===== src/rtl/mc_ctrl_pkg.sv =====
// mc_ctrl_pkg: shared types, encodings and decode helpers for the multi-cycle RV32I control unit (ILLEGAL_TRAP_EN adds the HALT state)
package mc_ctrl_pkg;

    localparam int STATE_W = 4;

`ifdef ILLEGAL_TRAP_EN
    typedef enum logic [STATE_W-1:0] {
        S_FETCH, S_DECODE, S_MEMADR, S_MEMREAD, S_MEMWB, S_MEMWRITE,
        S_EXECUTER, S_EXECUTEI, S_ALUWB, S_BEQ, S_JAL, S_HALT
    } state_t;
    localparam state_t S_BADOP = S_HALT;
`else
    typedef enum logic [STATE_W-1:0] {
        S_FETCH, S_DECODE, S_MEMADR, S_MEMREAD, S_MEMWB, S_MEMWRITE,
        S_EXECUTER, S_EXECUTEI, S_ALUWB, S_BEQ, S_JAL
    } state_t;
    localparam state_t S_BADOP = S_FETCH;
`endif

    localparam logic [6:0] OP_LW  = 7'b0000011;
    localparam logic [6:0] OP_SW  = 7'b0100011;
    localparam logic [6:0] OP_R   = 7'b0110011;
    localparam logic [6:0] OP_I   = 7'b0010011;
    localparam logic [6:0] OP_BEQ = 7'b1100011;
    localparam logic [6:0] OP_JAL = 7'b1101111;

    localparam logic [2:0] ALUC_ADD = 3'b000;
    localparam logic [2:0] ALUC_SUB = 3'b001;
    localparam logic [2:0] ALUC_AND = 3'b010;
    localparam logic [2:0] ALUC_OR  = 3'b011;
    localparam logic [2:0] ALUC_SLT = 3'b101;

    localparam logic [1:0] ALUOP_ADD   = 2'b00;
    localparam logic [1:0] ALUOP_SUB   = 2'b01;
    localparam logic [1:0] ALUOP_FUNCT = 2'b10;

    localparam logic [1:0] RES_ALURESULT = 2'b00;
    localparam logic [1:0] RES_DATA      = 2'b01;
    localparam logic [1:0] RES_ALUOUT    = 2'b10;

    localparam logic [1:0] SRCA_PC    = 2'b00;
    localparam logic [1:0] SRCA_OLDPC = 2'b01;
    localparam logic [1:0] SRCA_A     = 2'b10;

    localparam logic [1:0] SRCB_WD   = 2'b00;
    localparam logic [1:0] SRCB_IMM  = 2'b01;
    localparam logic [1:0] SRCB_FOUR = 2'b10;

    localparam logic [1:0] IMM_I = 2'b00;
    localparam logic [1:0] IMM_S = 2'b01;
    localparam logic [1:0] IMM_B = 2'b10;
    localparam logic [1:0] IMM_J = 2'b11;

    typedef struct packed {
        logic       pc_update;
        logic       branch;
        logic       adr_src;
        logic       mem_write;
        logic       ir_write;
        logic       reg_write;
        logic [1:0] result_src;
        logic [1:0] alu_src_a;
        logic [1:0] alu_src_b;
        logic [1:0] alu_op;
    } ctrl_t;

    // Moore outputs of each state; anything not set stays at its zero default
    function automatic ctrl_t ctrl_of(input state_t s);
        ctrl_t c;
        c = '0;
        case (s)
            S_FETCH: begin
                c.ir_write  = 1'b1;
                c.pc_update = 1'b1;
                c.alu_src_b = SRCB_FOUR;
            end
            S_DECODE: begin
                c.alu_src_a = SRCA_OLDPC;
                c.alu_src_b = SRCB_IMM;
            end
            S_MEMADR: begin
                c.alu_src_a = SRCA_A;
                c.alu_src_b = SRCB_IMM;
            end
            S_MEMREAD: begin
                c.result_src = RES_ALUOUT;
                c.adr_src    = 1'b1;
            end
            S_MEMWB: begin
                c.result_src = RES_DATA;
                c.reg_write  = 1'b1;
            end
            S_MEMWRITE: begin
                c.result_src = RES_ALUOUT;
                c.adr_src    = 1'b1;
                c.mem_write  = 1'b1;
            end
            S_EXECUTER: begin
                c.alu_src_a = SRCA_A;
                c.alu_op    = ALUOP_FUNCT;
            end
            S_EXECUTEI: begin
                c.alu_src_a = SRCA_A;
                c.alu_src_b = SRCB_IMM;
                c.alu_op    = ALUOP_FUNCT;
            end
            S_ALUWB: begin
                c.result_src = RES_ALUOUT;
                c.reg_write  = 1'b1;
            end
            S_BEQ: begin
                c.alu_src_a  = SRCA_A;
                c.alu_op     = ALUOP_SUB;
                c.result_src = RES_ALUOUT;
                c.branch     = 1'b1;
            end
            S_JAL: begin
                c.alu_src_a  = SRCA_OLDPC;
                c.alu_src_b  = SRCB_FOUR;
                c.result_src = RES_ALUOUT;
                c.pc_update  = 1'b1;
            end
            default: c = '0;
        endcase
        return c;
    endfunction

    // Sequencing rules; unknown encodings fall back to FETCH
    function automatic state_t next_state(input state_t s, input logic [6:0] op);
        state_t n;
        n = S_FETCH;
        case (s)
            S_FETCH:  n = S_DECODE;
            S_DECODE: n = (op == OP_LW || op == OP_SW) ? S_MEMADR :
                          (op == OP_R)   ? S_EXECUTER :
                          (op == OP_I)   ? S_EXECUTEI :
                          (op == OP_BEQ) ? S_BEQ :
                          (op == OP_JAL) ? S_JAL : S_BADOP;
            S_MEMADR:   n = (op == OP_SW) ? S_MEMWRITE : S_MEMREAD;
            S_MEMREAD:  n = S_MEMWB;
            S_EXECUTER: n = S_ALUWB;
            S_EXECUTEI: n = S_ALUWB;
            S_JAL:      n = S_ALUWB;
`ifdef ILLEGAL_TRAP_EN
            S_HALT:     n = S_HALT;
`endif
            default:    n = S_FETCH;
        endcase
        return n;
    endfunction

endpackage


===== src/rtl/mc_control_unit_if.sv =====
// mc_control_unit_if: decode/status inputs and datapath controls between control unit (master) and datapath (slave)
interface mc_control_unit_if;

    logic [6:0] Op;
    logic [2:0] fun3;
    logic       fun75;
    logic       Zero;
    logic       PCWrite;
    logic       AdrSrc;
    logic       MemWrite;
    logic       IRWrite;
    logic       RegWrite;
    logic [1:0] ResultSrc;
    logic [1:0] ALUSrcA;
    logic [1:0] ALUSrcB;
    logic [1:0] ImmSrc;
    logic [2:0] ALUControl;
    logic       Illegal;

    modport master (
        input  Op, fun3, fun75, Zero,
        output PCWrite, AdrSrc, MemWrite, IRWrite, RegWrite, ResultSrc,
               ALUSrcA, ALUSrcB, ImmSrc, ALUControl, Illegal
    );

    modport slave (
        output Op, fun3, fun75, Zero,
        input  PCWrite, AdrSrc, MemWrite, IRWrite, RegWrite, ResultSrc,
               ALUSrcA, ALUSrcB, ImmSrc, ALUControl, Illegal
    );

endinterface


===== src/rtl/mc_alu_decoder.sv =====
// mc_alu_decoder: maps ALUOp plus funct fields to the ALU operation code
module mc_alu_decoder
    import mc_ctrl_pkg::*;
(
    input  logic [1:0] i_alu_op,
    input  logic [2:0] i_fun3,
    input  logic       i_fun75,
    input  logic       i_op5,
    output logic [2:0] o_alu_control
);

    logic [2:0] w_funct;

    // Only R-type with Instr[30] set subtracts; I-type never does (no subi)
    always_comb begin
        w_funct = (i_fun3 == 3'b000) ? ((i_op5 & i_fun75) ? ALUC_SUB : ALUC_ADD) :
                  (i_fun3 == 3'b010) ? ALUC_SLT :
                  (i_fun3 == 3'b110) ? ALUC_OR :
                  (i_fun3 == 3'b111) ? ALUC_AND : ALUC_ADD;
        o_alu_control = (i_alu_op == ALUOP_SUB)   ? ALUC_SUB :
                        (i_alu_op == ALUOP_FUNCT) ? w_funct : ALUC_ADD;
    end

endmodule


===== src/rtl/mc_control_unit.sv =====
// mc_control_unit: Moore control FSM of the multi-cycle RV32I core (ILLEGAL_TRAP_EN enables HALT on unsupported opcodes)
module mc_control_unit
    import mc_ctrl_pkg::*;
#(
    parameter int STATE_W = 4
)(
    input logic Clk,
    input logic Rst_n,
    mc_control_unit_if.master bus
);

    logic [STATE_W-1:0] r_state;
    ctrl_t              r_ctrl;
    state_t             w_state;
    state_t             w_next;
    logic [1:0]         w_imm_src;
    logic [2:0]         w_alu_control;

    assign w_state = state_t'(r_state);
    assign w_next  = next_state(w_state, bus.Op);

    // State and its Moore outputs advance together, so the outputs are always those of r_state
    always_ff @(posedge Clk) begin
        if (!Rst_n) begin
            r_state <= S_FETCH;
            r_ctrl  <= ctrl_of(S_FETCH);
        end else begin
            r_state <= w_next;
            r_ctrl  <= ctrl_of(w_next);
        end
    end

    // Immediate format tracks the live opcode: J for jal target, S for store address
    always_comb begin
        w_imm_src = (w_state == S_DECODE) ? ((bus.Op == OP_JAL) ? IMM_J : IMM_B) :
                    (w_state == S_MEMADR && bus.Op == OP_SW) ? IMM_S : IMM_I;
    end

    mc_alu_decoder u_alu_dec (
        .i_alu_op      (r_ctrl.alu_op),
        .i_fun3        (bus.fun3),
        .i_fun75       (bus.fun75),
        .i_op5         (bus.Op[5]),
        .o_alu_control (w_alu_control)
    );

    // Enables are masked by reset so an abandoned instruction cannot write in the reset cycle
    assign bus.PCWrite    = Rst_n & (r_ctrl.pc_update | (r_ctrl.branch & bus.Zero));
    assign bus.MemWrite   = Rst_n & r_ctrl.mem_write;
    assign bus.IRWrite    = Rst_n & r_ctrl.ir_write;
    assign bus.RegWrite   = Rst_n & r_ctrl.reg_write;
    assign bus.AdrSrc     = r_ctrl.adr_src;
    assign bus.ResultSrc  = r_ctrl.result_src;
    assign bus.ALUSrcA    = r_ctrl.alu_src_a;
    assign bus.ALUSrcB    = r_ctrl.alu_src_b;
    assign bus.ImmSrc     = w_imm_src;
    assign bus.ALUControl = w_alu_control;

`ifdef ILLEGAL_TRAP_EN
    assign bus.Illegal = (w_state == S_HALT);
`else
    assign bus.Illegal = 1'b0;
`endif

endmodule


===== src/flat_wrapper.sv =====
// flat-port wrapper written by rule: the top's interface ports become plain ports
module mc_control_unit_flat import mc_ctrl_pkg::*;
#(
    parameter int STATE_W = 4
)
  (Clk, Rst_n, bus_Op, bus_fun3, bus_fun75, bus_Zero, bus_PCWrite, bus_AdrSrc, bus_MemWrite, bus_IRWrite, bus_RegWrite, bus_ResultSrc, bus_ALUSrcA, bus_ALUSrcB, bus_ImmSrc, bus_ALUControl, bus_Illegal);
  mc_control_unit_if bus_i ();
  input logic Clk;
  input logic Rst_n;
  input wire logic [$bits(bus_i.Op)-1:0] bus_Op;
  input wire logic [$bits(bus_i.fun3)-1:0] bus_fun3;
  input wire logic [$bits(bus_i.fun75)-1:0] bus_fun75;
  input wire logic [$bits(bus_i.Zero)-1:0] bus_Zero;
  output wire logic [$bits(bus_i.PCWrite)-1:0] bus_PCWrite;
  output wire logic [$bits(bus_i.AdrSrc)-1:0] bus_AdrSrc;
  output wire logic [$bits(bus_i.MemWrite)-1:0] bus_MemWrite;
  output wire logic [$bits(bus_i.IRWrite)-1:0] bus_IRWrite;
  output wire logic [$bits(bus_i.RegWrite)-1:0] bus_RegWrite;
  output wire logic [$bits(bus_i.ResultSrc)-1:0] bus_ResultSrc;
  output wire logic [$bits(bus_i.ALUSrcA)-1:0] bus_ALUSrcA;
  output wire logic [$bits(bus_i.ALUSrcB)-1:0] bus_ALUSrcB;
  output wire logic [$bits(bus_i.ImmSrc)-1:0] bus_ImmSrc;
  output wire logic [$bits(bus_i.ALUControl)-1:0] bus_ALUControl;
  output wire logic [$bits(bus_i.Illegal)-1:0] bus_Illegal;
  assign bus_i.Op = bus_Op;
  assign bus_i.fun3 = bus_fun3;
  assign bus_i.fun75 = bus_fun75;
  assign bus_i.Zero = bus_Zero;
  assign bus_PCWrite = bus_i.PCWrite;
  assign bus_AdrSrc = bus_i.AdrSrc;
  assign bus_MemWrite = bus_i.MemWrite;
  assign bus_IRWrite = bus_i.IRWrite;
  assign bus_RegWrite = bus_i.RegWrite;
  assign bus_ResultSrc = bus_i.ResultSrc;
  assign bus_ALUSrcA = bus_i.ALUSrcA;
  assign bus_ALUSrcB = bus_i.ALUSrcB;
  assign bus_ImmSrc = bus_i.ImmSrc;
  assign bus_ALUControl = bus_i.ALUControl;
  assign bus_Illegal = bus_i.Illegal;
  mc_control_unit #(.STATE_W(STATE_W)) u_core (.Clk(Clk), .Rst_n(Rst_n), .bus(bus_i));
endmodule

===== config.mk =====
export PLATFORM = ihp-sg13g2
export DESIGN_NAME = mc_control_unit_flat
export DESIGN_NICKNAME = d
export VERILOG_FILES = /design/src/rtl/mc_ctrl_pkg.sv /design/src/rtl/mc_control_unit_if.sv /design/src/rtl/mc_alu_decoder.sv /design/src/rtl/mc_control_unit.sv /design/src/flat_wrapper.sv
export SDC_FILE = /design/constraint.sdc
export NUM_CORES = 1
export LEC_CHECK = 0
export BUFFER_PORTS_ARGS = -buffer_cell sg13g2_buf_1
export CORE_AREA = 18 18 94 97
export CTS_CLUSTER_SIZE = 7
export DETAILED_ROUTE_END_ITERATION = 7
export DIE_AREA = 0 0 112 115
export PLACE_DENSITY = 0.53
export SKIP_LAST_GASP = 1
export SLEW_MARGIN = 20
export SYNTH_ARGS = -nofsm -noshare
export SYNTH_HDL_FRONTEND = slang
export SYNTH_SLANG_ARGS = --single-unit

===== constraint.sdc =====
create_clock -name Clk -period 1.85 [get_ports Clk]
set_input_delay 0.2775 -clock Clk [delete_from_list [all_inputs] [get_ports Clk]]
set_output_delay 0.2775 -clock Clk [all_outputs]
set_load 0.05 [all_outputs]

### Word-level counts from Yosys, hierarchy flattened

Index checks and enable logic that the tools add are counted.

| word-level totals | value |
|---|---|
| flip-flop bits (word level) | 18 |
| input bits | 14 |
| output and inout bits | 17 |
| logic and storage cells | 86 |

| operators by class | value |
|---|---|
| equality and inequality tests | 27 |
| multiplexer cells | 27 |
| bitwise logic cells | 7 |
| reduce and logical (&&, ||, !) cells | 14 |

Operators with widths:

| operator | count |
|---|---|
| 4-bit by 3-bit equality test with 1-bit output (second input constant) | 6 |
| 4-bit two-way mux | 5 |
| 4-bit case mux with 5 select lines | 1 |
| 4-bit by 2-bit equality test with 1-bit output (second input constant) | 4 |
| 4-bit equality test (second input constant) | 4 |
| 2-bit case mux with 2 select lines | 4 |
| 3-bit two-way mux | 5 |
| 7-bit by 6-bit equality test with 1-bit output (second input constant) | 2 |
| 7-bit equality test (second input constant) | 2 |
| 2-bit OR reduction | 5 |
| 1-bit two-way mux | 9 |
| 4-bit by 1-bit equality test with 1-bit output (second input constant) | 2 |
| 4-bit logical NOT | 2 |
| 7-bit by 2-bit equality test with 1-bit output (second input constant) | 1 |
| 7-bit by 5-bit equality test with 1-bit output (second input constant) | 1 |
| 1-bit bitwise AND | 6 |
| 3-bit equality test (second input constant) | 2 |
| 2-bit two-way mux | 3 |
| 3-bit OR reduction | 2 |
| 5-bit OR reduction | 1 |
| 4-bit OR reduction | 1 |
| 3-bit by 2-bit equality test with 1-bit output (second input constant) | 1 |
| 3-bit logical NOT | 1 |
| 2-bit by 1-bit equality test with 1-bit output (second input constant) | 1 |
| 4 further kinds | 4 |

### Longest topological paths before layout

Gate-level depths: netlist of run 1.

| logic depth | value |
|---|---|
| depth after elaboration | 10 |
| gate-level depth with buffers | 5 |
| depth with buffers taken out | 5 |

### By module

A second synthesis of run 1 with hierarchy kept.

| second synthesis, totals | value |
|---|---|
| cells, all modules | 109 |
| area total of the unflattened synthesis | 1,681.9 um^2 |

Modules (own cells, without submodules):

| module | instances | cells each | area an instance (um^2) | sequential area each (um^2) |
|---|---|---|---|---|
| mc_control_unit | 1 | 100 | 1,594.8 | 832.8 |
| mc_alu_decoder | 1 | 9 | 87.1 | 0.0 |

### Worst setup path before layout of run 1

OpenSTA, ideal clock, no wires.

| timing path | value |
|---|---|
| path kind | input -> output |
| start | input bus_Op[2] |
| end | output bus_ImmSrc[0] |
| data arrival time | 1.010 ns |
| required time | 1.572 ns |
| setup slack | 0.563 ns |
| stages | 3 |
| path buffers | 0 |
| path through | nor2_1 > nand4_1 > o21ai_1 |

| between the ends | value |
|---|---|
| cells in the longest elaborated chain, start to end | 4 |
| elaborated cells between the ends (all ways) | 6 |
| those cells by class | eq/ne (2); mux (3); reduce/logical (1) |

RTL lines:

| what | line | RTL |
|---|---|---|
| start: declaration | flat_wrapper.sv:10 | `input wire logic [$bits(bus_i.Op)-1:0] bus_Op;` |
| 7-bit by 6-bit equality test with 1-bit output | mc_control_unit.sv:36 | `(w_state == S_MEMADR && bus.Op == OP_SW) ? IMM_S : IMM_I;` |
| 1-bit logical AND | mc_control_unit.sv:36 |  |
| 1-bit two-way mux | mc_control_unit.sv:36 |  |
| 2-bit two-way mux * | mc_control_unit.sv:35 | `w_imm_src = (w_state == S_DECODE) ? ((bus.Op == OP_JAL) ? IMM_J : IMM_B) :` |
| end: declaration | flat_wrapper.sv:22 | `output wire logic [$bits(bus_i.ImmSrc)-1:0] bus_ImmSrc;` |

Mark *: on every way between the ends. The rest lies on a longest branch, timed or not.

### Final worst setup path of run 1

| timing path | value |
|---|---|
| start | register u_core.r_state[2] |
| end | output bus_ImmSrc[0] |

| between the ends | value |
|---|---|
| cells in the longest elaborated chain, start to end | 4 |
| elaborated cells between the ends (all ways) | 5 |
| those cells by class | eq/ne (2); mux (2); reduce/logical (1) |

RTL lines:

| what | line | RTL |
|---|---|---|
| start: declaration | mc_control_unit.sv:12 | `logic [STATE_W-1:0] r_state;` |
| start signal: assignment | mc_control_unit.sv:28 | `r_state <= w_next;` |
| 4-bit by 2-bit equality test with 1-bit output | mc_control_unit.sv:36 |  |
| 1-bit logical AND | mc_control_unit.sv:36 |  |
| 1-bit two-way mux | mc_control_unit.sv:36 |  |
| 2-bit two-way mux * | mc_control_unit.sv:35 |  |

Marked as above.

==> results.json, run 1 <==
{
  "final_antenna_net_count": 0,
  "tightest_slew_ns": 0.332,
  "post_route_cells_drive_above_1_share": 0.0321,
  "post_synth_inst_count": 110,
  "drc": 0,
  "ctsRootBufferMaster": "sg13g2_buf_4",
  "commonest_non_fill_non_tap_cells_in_the_layout": "30 x sg13g2_buf_1, 17 x sg13g2_dfrbpq_1, 17 x sg13g2_tiehi, 11 x sg13g2_nor2_1, 11 x sg13g2_inv_1",
  "clock_tree.buffer_depth": 2,
  "n_tap_cell": 0,
  "antenna_found_initial": 0,
  "mappedNetlistArea_sq_um": 1660,
  "port-buffer-count": 29,
  "yosysWarningCount": 1,
  "worst_path_dominant_cell_family": "simple AND/OR/NAND/NOR gates",
  "tritoncts.num_buffers": 5,
  "seq_area_frac_synth": 0.501,
  "fin_total_pwr_uw": 771,
  "place_hpwl_mm": 2.84,
  "grt_setup_unrepaired": "false",
  "post_cts.repair.setup_buffers": 0,
  "fillers": 390,
  "placement.setup.worst_slack_ns": 0.350,
  "maxClockFrequency_mhz": 643,
  "worstSetupStartpointType": "flip-flop",
  "globalRoute.totalOverflow": 0,
  "net-switching-power_uw": 144,
  "setup-tns-final_ns": 0,
  "drv.max_cap_violation_count": 0,
  "worst_ir_drop_vdd_uv": 1270,
  "power.share.switching": 0.186,
  "holdBufCountCts": 0,
  "multi_input_gate_area_in_the_final_layout_sq_um": 715,
  "gr-usage-all-layers": 0.0398,
  "timing.final.ws_setup_ns": 0.295,
  "synthDistinctLibCells": 24,
  "pwr-share-seq": 0.656,
  "antenna-diode-count": 0,
  "finalMaxSlewViolations": 0,
  "max-slew-margin-rel": 0.867,
  "drv_fanout": 0,
  "arrival_ns": 1.28,
  "crit_path_max_incr_delay_ns": 0.24,
  "data_required_time_at_the_worst_endpoint_ns": 1.57,
  "num_rows": 20,
  "internal_power_of_the_cells_uw": 627,
  "final_period_minus_worst_setup_slack_ns": 1.56,
  "initial_utilization": 0.292,
  "fp.dieArea_sq_um": 12900,
  "gpl.final_weighted_congestion": 0.465,
  "path_class": "reg -> out",
  "route.detailed.wl_per_inst_um": 22.1,
  "starting_drc_count_in_detailed_routing": 107,
  "bufs_and_invs_on_worst_path": 1,
  "boundaryPins": 31,
  "cts_tree": "done",
  "area_growth_syn_to_layout_pct": 21.9,
  "synth_seq_cells": 17,
  "worstHoldPathType": "reg -> reg",
  "fin_skew_ns": 0.00741,
  "critical_path.cell_chain": "nor2_1 > nand2_1 > o21ai_1 > buf_1",
  "dieHeight_um": 115,
  "seqCellArea_sq_um": 833,
  "fin_hold_ws_ns": 0.318,
  "leakage_uw": 0.232,
  "status": "complete, no violations",
  "post_cts.resized_instances": 0,
  "power-per-cell-area_nw_per_um2": 380,
  "postSynthAreaPerCell_sq_um": 15.1,
  "dieWidth_um": 112,
  "worstSetupEndpointType": "output pin",
  "critPathSlowestCell": "sg13g2_nor2_1",
  "crit_path_max_fanout": 7,
  "grt_start_max_net_pins": 9,
  "finalHoldViolCount": 0,
  "clk_pin_slew_ns": 0.04,
  "detailedRoute.firstPassIterationCount": 4,
  "share_comb_of_total_power": 0.094,
  "route.detailed.vias_per_inst": 5.54,
  "worst_skew_pair.late_latency_ns": 0.19,
  "number_of_global_route_vias_before_repair": 845,
  "htree_levels": 2,
  "post-route-period-util": 0.841,
  "floorplan.core_area_sq_um": 5700,
  "final_common_cell": "sg13g2_buf_1",
  "cts.sinks": 17,
  "grt_first_pass_wirelength_mm": 5.31,
  "report.final.setup_viol": 0,
  "clkPwrFrac": 0.250,
  "fin_nets": 169,
  "dr_total_vias": 864,
  "postRouteWirelength_mm": 3.45
}
[flip-flops by register name, summed over array words and instances (netlist names)]
| name | cells |
|---|---|
| u_core.r_ctrl | 7 |
| u_core.r_state | 4 |
| u_core.bus.ALUSrcA | 2 |
| u_core.bus.ResultSrc | 2 |
| u_core.bus.ALUSrcB | 1 |
| u_core.bus.AdrSrc | 1 |
[synthesized netlist by cell type]
library cell / count / share of area
sg13g2_dfrbpq_1: 17 / 0.50
sg13g2_nor2_1: 11 / 0.048
sg13g2_and2_1: 8 / 0.044
sg13g2_buf_1: 8 / 0.035
sg13g2_inv_1: 8 / 0.026
sg13g2_a21oi_1: 6 / 0.033
sg13g2_nand2_1: 6 / 0.026
sg13g2_nand4_1: 6 / 0.039
sg13g2_nor3_1: 6 / 0.033
sg13g2_o21ai_1: 6 / 0.033
sg13g2_nor4_1: 5 / 0.033
sg13g2_nand3_1: 4 / 0.022
sg13g2_nor2b_1: 4 / 0.022
sg13g2_a21o_1: 2 / 0.015
sg13g2_nand3b_1: 2 / 0.015
sg13g2_or2_1: 2 / 0.011
sg13g2_xnor2_1: 2 / 0.017
sg13g2_a221oi_1: 1 / 0.0087
sg13g2_a22oi_1: 1 / 0.0065
sg13g2_and3_1: 1 / 0.0076
sg13g2_mux2_1: 1 / 0.011
sg13g2_nand2b_1: 1 / 0.0055
sg13g2_tiehi: 1 / 0.0044
sg13g2_tielo: 1 / 0.0044
[worst paths after layout]
path                                startpoint  cells after the start                                to  slack, ns
setup / recovery  u_core.r_state[2]$_SDFF_PN0_                      4                     bus_ImmSrc[0]       0.29
setup reg to reg  u_core.r_state[3]$_SDFF_PN0_                      5  u_core.bus.ALUSrcB[0]$_SDFF_PN0_       0.59
hold reg to reg   u_core.r_state[1]$_SDFF_PN0_                      2       u_core.r_ctrl[8]$_SDFF_PN0_       0.32
hold / removal    u_core.r_state[1]$_SDFF_PN0_                      2       u_core.r_ctrl[8]$_SDFF_PN0_       0.32
[routing by layer]
layer	global-route usage	wire, um	vias up
Metal5	0	0	-
Metal4	0.00544	187	0
Metal3	0.0522	1320	39
Metal2	0.111	1940	361
Metal1	-	-	464
[stage by stage]
step                instances  instance area [sq um]   util
floorplan                 126                   1780      -
global placement          148                   1940  0.340
detailed placement        148                   1940  0.340
CTS                       156                   2030  0.356
global route              156                   2030  0.356
finish                    156                   2030  0.356
[area by class of cell]
| class | count | share of cell area |
|---|---|---|
| Clock buffer | 5 | 0.0358 |
| Sequential cell | 17 | 0.411 |
| Inverter | 8 | 0.0215 |
| Tie cell | 18 | 0.0644 |
| Multi-Input combinational cell | 75 | 0.352 |
| Timing Repair Buffer | 30 | 0.107 |
| Clock inverter | 3 | 0.00805 |
[worst register-to-register path, stage by stage (launching register included)]
cell,delay (ns)
sg13g2_dfrbpq_1,0.21
sg13g2_nor2_1,0.11
sg13g2_and3_1,0.11
sg13g2_a221oi_1,0.29
sg13g2_nand4_1,0.27
sg13g2_o21ai_1,0.14
[cells by family after synthesis]
logic type             Yosys count  synth area share
multiplexers                     1            0.0109
AO/OA/AOI/OAI                   16            0.0959
AND/OR/NAND/NOR                 56             0.305
other                            2           0.00872
XOR/XNOR                         2            0.0174
buffers and inverters           16            0.0611
flip-flops                      17             0.501
[power groups by stage]
stage / Sequential, uW / Combinational (uW) / Clock (uW)
floorplan: 511 / 51.4 / 0
global placement: 511 / 71.5 / 0
detailed placement: 511 / 72.3 / 0
CTS: 505 / 72.4 / 202
global route: 506 / 79.8 / 217
finish: 506 / 72.5 / 193
Power figures use the tool's default switching activity.
==> run 2, diff against run 1 <==
==> constraint.sdc (replaced) <==
create_clock -name Clk -period 1.55 [get_ports Clk]
set_input_delay 0.2325 -clock Clk [delete_from_list [all_inputs] [get_ports Clk]]
set_output_delay 0.2325 -clock Clk [all_outputs]
set_load 0.05 [all_outputs]
==> results.json, run 2 (synthesized netlist as in run 1, its figures left out) <==
{
  "leakage_uw": 0.230,
  "fin_hold_ws_ns": 0.285,
  "dieWidth_um": 112,
  "path_class": "reg -> out",
  "largest_reg_flops": 7,
  "worstSetupStartpoint": "u_core.r_state[1]$_SDFF_PN0_",
  "share_comb_of_total_power": 0.094,
  "data_required_time_at_the_worst_endpoint_ns": 1.32,
  "fin_skew_ns": 0.00655,
  "antenna_found_initial": 0,
  "cts_tree": "done",
  "tightest_slew_ns": 0.225,
  "worstSetupStartpointType": "flip-flop",
  "fillers": 386,
  "fp.dieArea_sq_um": 12900,
  "area_growth_syn_to_layout_pct": 24.2,
  "final_common_cell": "sg13g2_buf_1",
  "grt_start_max_net_pins": 9,
  "post_route_cells_drive_above_1_share": 0.0373,
  "post-route-period-util": 0.909,
  "cts.sinks": 17,
  "worstSetupEndpointType": "output pin",
  "worstReg2RegStart": "u_core.r_state[1]$_SDFF_PN0_",
  "post_cts.repair.setup_buffers": 0,
  "reg.largest.list": "u_core.r_ctrl: 7 flops, u_core.r_state: 4 flops",
  "globalRoute.totalOverflow": 0,
  "starting_drc_count_in_detailed_routing": 89,
  "num_rows": 20,
  "arrival_ns": 1.18,
  "clock_tree.buffer_depth": 2,
  "fin_nets": 174,
  "routed-wl-metal3_mm": 1.37,
  "drv.max_cap_violation_count": 0,
  "postRouteWirelength_mm": 3.40,
  "top_register": "u_core.r_ctrl",
  "boundaryPins": 31,
  "worstHoldPathType": "in -> reg",
  "htree_levels": 2,
  "min-delay-start": "bus_Op[1]",
  "report.final.setup_viol": 0,
  "wl_metal4_um": 136,
  "power.share.switching": 0.187,
  "route.detailed.vias_per_inst": 5.34,
  "worst_skew_pair.late_latency_ns": 0.19,
  "internal_power_of_the_cells_uw": 750,
  "timing.final.ws_setup_ns": 0.142,
  "gr-usage-all-layers": 0.0405,
  "clk_pin_slew_ns": 0.04,
  "n_tap_cell": 0,
  "placedInstanceArea_sq_um": 1980,
  "max-slew-margin-rel": 0.910,
  "tritoncts.num_buffers": 5,
  "maxClockFrequency_mhz": 710,
  "final_antenna_net_count": 0,
  "setup-tns-final_ns": 0,
  "clkPwrFrac": 0.252,
  "gpl.final_weighted_congestion": 0.485,
  "grt_first_pass_wirelength_mm": 5.39,
  "antenna-diode-count": 0,
  "commonest_non_fill_non_tap_cells_in_the_layout": "34 x sg13g2_buf_1, 17 x sg13g2_dfrbpq_1, 17 x sg13g2_tiehi, 11 x sg13g2_nor2_1, 11 x sg13g2_inv_1",
  "detailedRoute.firstPassIterationCount": 4,
  "route.detailed.wl_per_inst_um": 21.1,
  "net-switching-power_uw": 173,
  "floorplan.core_area_sq_um": 5700,
  "dieHeight_um": 115,
  "grt_setup_unrepaired": "false",
  "place_hpwl_mm": 2.83,
  "initial_utilization": 0.292,
  "placement.setup.worst_slack_ns": 0.229,
  "finalMaxSlewViolations": 0,
  "finalHoldViolCount": 0,
  "drc": 0,
  "wl_metal2_mm": 1.89,
  "dr_total_vias": 859,
  "ctsRootBufferMaster": "sg13g2_buf_4",
  "final_period_minus_worst_setup_slack_ns": 1.41,
  "number_of_global_route_vias_before_repair": 819,
  "crit_path_max_fanout": 5,
  "pwr-share-seq": 0.654,
  "port-buffer-count": 29,
  "drv_fanout": 0,
  "status": "complete, no violations",
  "power-per-cell-area_nw_per_um2": 446,
  "top_layer": "Metal4",
  "worst_ir_drop_vdd_uv": 3430,
  "final_standard_cell_area_without_fillers_sq_um": 2070
}
## run 2: cell count changes in the layout (fill, tap and decap cells not counted)
cell	previous run	this run
sg13g2_buf_2	0	1
sg13g2_buf_1	30	34
## run 2: power by group through the flow
stage / registers, uW / logic (uW) / clock network [uW]
finish: 604 / 86.6 / 232
global route: 603 / 96.2 / 260
CTS: 603 / 86.8 / 242
floorplan: 609 / 61.4 / 0
detailed placement: 610 / 86.6 / 0
global placement: 610 / 86.8 / 0
## run 2: path summary, 6_finish.rpt
check | slack (ns) | cells past startpoint | endpoint
min | 0.28 | 3 | u_core.r_ctrl[0]$_SDFF_PN0_
max reg2reg | 0.40 | 6 | u_core.bus.ALUSrcB[0]$_SDFF_PN0_
max | 0.14 | 6 | bus_ImmSrc[0]
min reg2reg | 0.32 | 2 | u_core.r_ctrl[8]$_SDFF_PN0_
## run 2: per-layer routing
metal	track usage	vias up
Metal1	-	471
Metal2	0.111	354
Metal3	0.0587	34
Metal4	0	0
Metal5	0	-
## run 2: through the flow
| stage | power [uW] | utilization | std cells |
|---|---|---|---|
| finish | 923 | 0.363 | 161 |
| global route | 959 | 0.363 | 161 |
| CTS | 933 | 0.362 | 161 |
| detailed placement | 697 | 0.347 | 153 |
| global placement | 697 | 0.347 | 153 |
| floorplan | 671 | - | 126 |
## run 2: timing repair
action                                  CTS  global route
hold buffers                              0             0
resized for setup                         0             1
endpoints found under the setup margin    0             1
## run 2: critical path, cell delays in order (launching register included)
cell             delay (ns)
sg13g2_dfrbpq_1        0.20
sg13g2_nor2_1          0.20
sg13g2_and2_1          0.20
sg13g2_and2_1          0.14
sg13g2_inv_1           0.04
sg13g2_o21ai_1         0.04
sg13g2_buf_2           0.17
## run 2: cell type report
type	instances	area, sq um	share of cell area
Clock inverter	3	16.3	0.00790
Inverter	8	43.5	0.0211
Sequential cell	17	833	0.403
Timing Repair Buffer	35	256	0.124
Clock buffer	5	72.6	0.0351
Tie cell	18	131	0.0632
Multi-Input combinational cell	75	715	0.346
==> run 3, diff against run 2 <==
--- a/config.mk
+++ b/config.mk
@@ -5,6 +5,7 @@
 export SDC_FILE = /design/constraint.sdc
 export NUM_CORES = 1
 export LEC_CHECK = 0
+export ABC_AREA = 1
 export BUFFER_PORTS_ARGS = -buffer_cell sg13g2_buf_1
 export CORE_AREA = 18 18 94 97
 export CTS_CLUSTER_SIZE = 7
==> results.json, run 3 <==
{
  "starting_drc_count_in_detailed_routing": 65,
  "utilization": 0.358,
  "worst_skew_pair.late_latency_ns": 0.18,
  "port-buffer-count": 29,
  "ctsRootBufferMaster": "sg13g2_buf_4",
  "path_class": "reg -> out",
  "seq_area_frac_synth": 0.499,
  "synth_top_cells_by_area": "sg13g2_dfrbpq_1 50%, sg13g2_nor2_1 10%, sg13g2_nand2_1 9.1%, sg13g2_nand3_1 6.0%, sg13g2_inv_1 5.5%",
  "number_of_global_route_vias_before_repair": 834,
  "post_route_cells_drive_above_1_share": 0.0819,
  "dieWidth_um": 112,
  "fp.dieArea_sq_um": 12900,
  "status": "complete, no violations",
  "final_common_cell": "sg13g2_buf_1",
  "worstReg2RegStart": "u_core.r_state[2]$_SDFF_PN0_",
  "synth_seq_cells": 17,
  "gpl.final_weighted_congestion": 0.519,
  "fillers": 402,
  "post_synth_inst_count": 124,
  "final_standard_cell_area_without_fillers_sq_um": 2040,
  "worstSetupEndpointType": "output pin",
  "arrival_ns": 1.15,
  "grt_first_pass_wirelength_mm": 5.10,
  "n_tap_cell": 0,
  "max-slew-margin-rel": 0.906,
  "area_growth_syn_to_layout_pct": 22.3,
  "power-per-cell-area_nw_per_um2": 442,
  "floorplan.core_area_sq_um": 5700,
  "cts.sinks": 17,
  "antenna-diode-count": 0,
  "synthTopCellsByCount": "24 x sg13g2_nor2_1, 21 x sg13g2_nand2_1, 17 x sg13g2_dfrbpq_1, 17 x sg13g2_inv_1, 11 x sg13g2_nand3_1",
  "data_required_time_at_the_worst_endpoint_ns": 1.32,
  "placedInstanceArea_sq_um": 1950,
  "final_period_minus_worst_setup_slack_ns": 1.38,
  "initial_utilization": 0.293,
  "route.detailed.vias_per_inst": 4.82,
  "cts_tree": "done",
  "ff2ff_path_depth": 8,
  "globalRoute.totalOverflow": 0,
  "num_rows": 20,
  "synthDominantAreaCellType": "sg13g2_dfrbpq_1",
  "reg.largest.list": "u_core.r_ctrl: 7 flops, u_core.r_state: 4 flops",
  "route.detailed.wl_per_inst_um": 18.1,
  "synth_flop_cell": "sg13g2_dfrbpq_1",
  "clk_pin_slew_ns": 0.04,
  "htree_levels": 2,
  "combinational_family_with_the_most_area_after_synthesis": "simple AND/OR/NAND/NOR gates",
  "post_cts.repair.setup_buffers": 0,
  "tightest_slew_ns": 0.235,
  "maxClockFrequency_mhz": 724,
  "fin_skew_ns": 0.00206,
  "mappedNetlistArea_sq_um": 1670,
  "synthDistinctLibCells": 20,
  "gr-usage-all-layers": 0.0383,
  "dieHeight_um": 115,
  "timing.final.ws_setup_ns": 0.170,
  "top_register": "u_core.r_ctrl",
  "setup-tns-final_ns": 0,
  "rrSetupSlack_ns": 0.36,
  "drc": 0,
  "dr_total_vias": 824,
  "tritoncts.num_buffers": 5,
  "crit_path_max_fanout": 4,
  "crit-reg2reg-capture": "u_core.r_ctrl[13]$_SDFF_PN1_",
  "boundaryPins": 31,
  "worst_ir_drop_vdd_uv": 1890,
  "post-route-period-util": 0.891,
  "drv.max_cap_violation_count": 0,
  "drv_fanout": 0,
  "clock_tree.buffer_depth": 2,
  "largest_reg_flops": 7,
  "share_of_synthesized_cell_area_in_and_or_nand_and_nor_gates": 0.353,
  "finalMaxSlewViolations": 0,
  "finalHoldViolCount": 0,
  "fin_total_pwr_uw": 903,
  "report.final.setup_viol": 0,
  "yosysWarningCount": 1,
  "synth_mux_area_frac": 0,
  "grt_start_max_net_pins": 9,
  "synth-compound-area-share": 0.0402,
  "worstSetupEndpoint": "bus_ImmSrc[0]",
  "postRouteWirelength_mm": 3.09,
  "post_cts.resized_instances": 0,
  "post-synth-top-area-fraction": 0.499,
  "holdBufCountCts": 0,
  "worstSetupStartpoint": "u_core.r_state[2]$_SDFF_PN0_",
  "antenna_found_initial": 0,
  "final_antenna_net_count": 0,
  "fin_nets": 184,
  "worstSetupStartpointType": "flip-flop",
  "placement.setup.worst_slack_ns": 0.369,
  "commonest_non_fill_non_tap_cells_in_the_layout": "31 x sg13g2_buf_1, 24 x sg13g2_nor2_1, 21 x sg13g2_nand2_1, 20 x sg13g2_inv_1",
  "worstHoldPathType": "in -> reg",
  "detailedRoute.firstPassIterationCount": 4,
  "leakage_uw": 0.229,
  "most_frequent_cell_after_synthesis": "sg13g2_nor2_1",
  "synth_xor_area_frac": 0,
  "postSynthAreaPerCell_sq_um": 13.5,
  "place_hpwl_mm": 2.67,
  "grt_setup_unrepaired": "false"
}
-- run 3: kinds of logic after synthesis --
| family | count (synthesis) |
|---|---|
| compound gates | 7 |
| other cells | 2 |
| simple gates | 71 |
| flops | 17 |
| buf+inv | 27 |
-- run 3: final cells by class --
class	instances	area [sq um]	area share
clock buffers	5	72.6	0.0356
clock inverters	3	16.3	0.00800
inverters	19	107	0.0524
tie cells	18	131	0.0640
flip-flops and latches	17	833	0.408
repair buffers	31	225	0.110
multi-input cells	78	657	0.322
-- run 3: where the power goes --
group	switching (uW)	internal, uW	total, uW
logic	57.7	18.9	76.6
clock network	98.3	124	222
registers	2.46	601	604
-- run 3: routing by layer --
layer / global-route usage / up-vias / wire (um)
Metal2: 0.100 / 354 / 1660
Metal4: 0 / 0 / 36
Metal5: 0 / - / 0
Metal1: - / 464 / -
Metal3: 0.0590 / 6 / 1390
-- run 3: how the worst min path moves through the flow --
stage               cells after the start  slack (ns)                           to                         start
CTS                                     3        0.27  u_core.r_ctrl[1]$_SDFF_PN0_                     bus_Op[4]
finish                                  3        0.28  u_core.r_ctrl[1]$_SDFF_PN0_                     bus_Op[4]
global route                            3        0.28  u_core.r_ctrl[1]$_SDFF_PN0_                     bus_Op[4]
global placement                        2        0.31  u_core.r_ctrl[8]$_SDFF_PN0_  u_core.r_state[1]$_SDFF_PN0_
floorplan                               2        0.29  u_core.r_ctrl[8]$_SDFF_PN0_  u_core.r_state[1]$_SDFF_PN0_
detailed placement                      2        0.31  u_core.r_ctrl[8]$_SDFF_PN0_  u_core.r_state[1]$_SDFF_PN0_
-- run 3: per-stage QoR --
step           cells  hold slack [ns]
2_1_floorplan    140            0.290
3_3_place_gp     163            0.314
3_5_place_dp     163            0.315
4_1_cts          171            0.266
5_1_grt          171            0.284
6_report         171            0.279
-- run 3: critical path: stages (launching register included) --
cell and delay [ns]:
sg13g2_dfrbpq_1 0.19, sg13g2_nor2_2 0.09, sg13g2_nand3_1 0.20, sg13g2_inv_2 0.09, sg13g2_nand3_1 0.12, sg13g2_nand2_1 0.06, sg13g2_buf_1 0.21
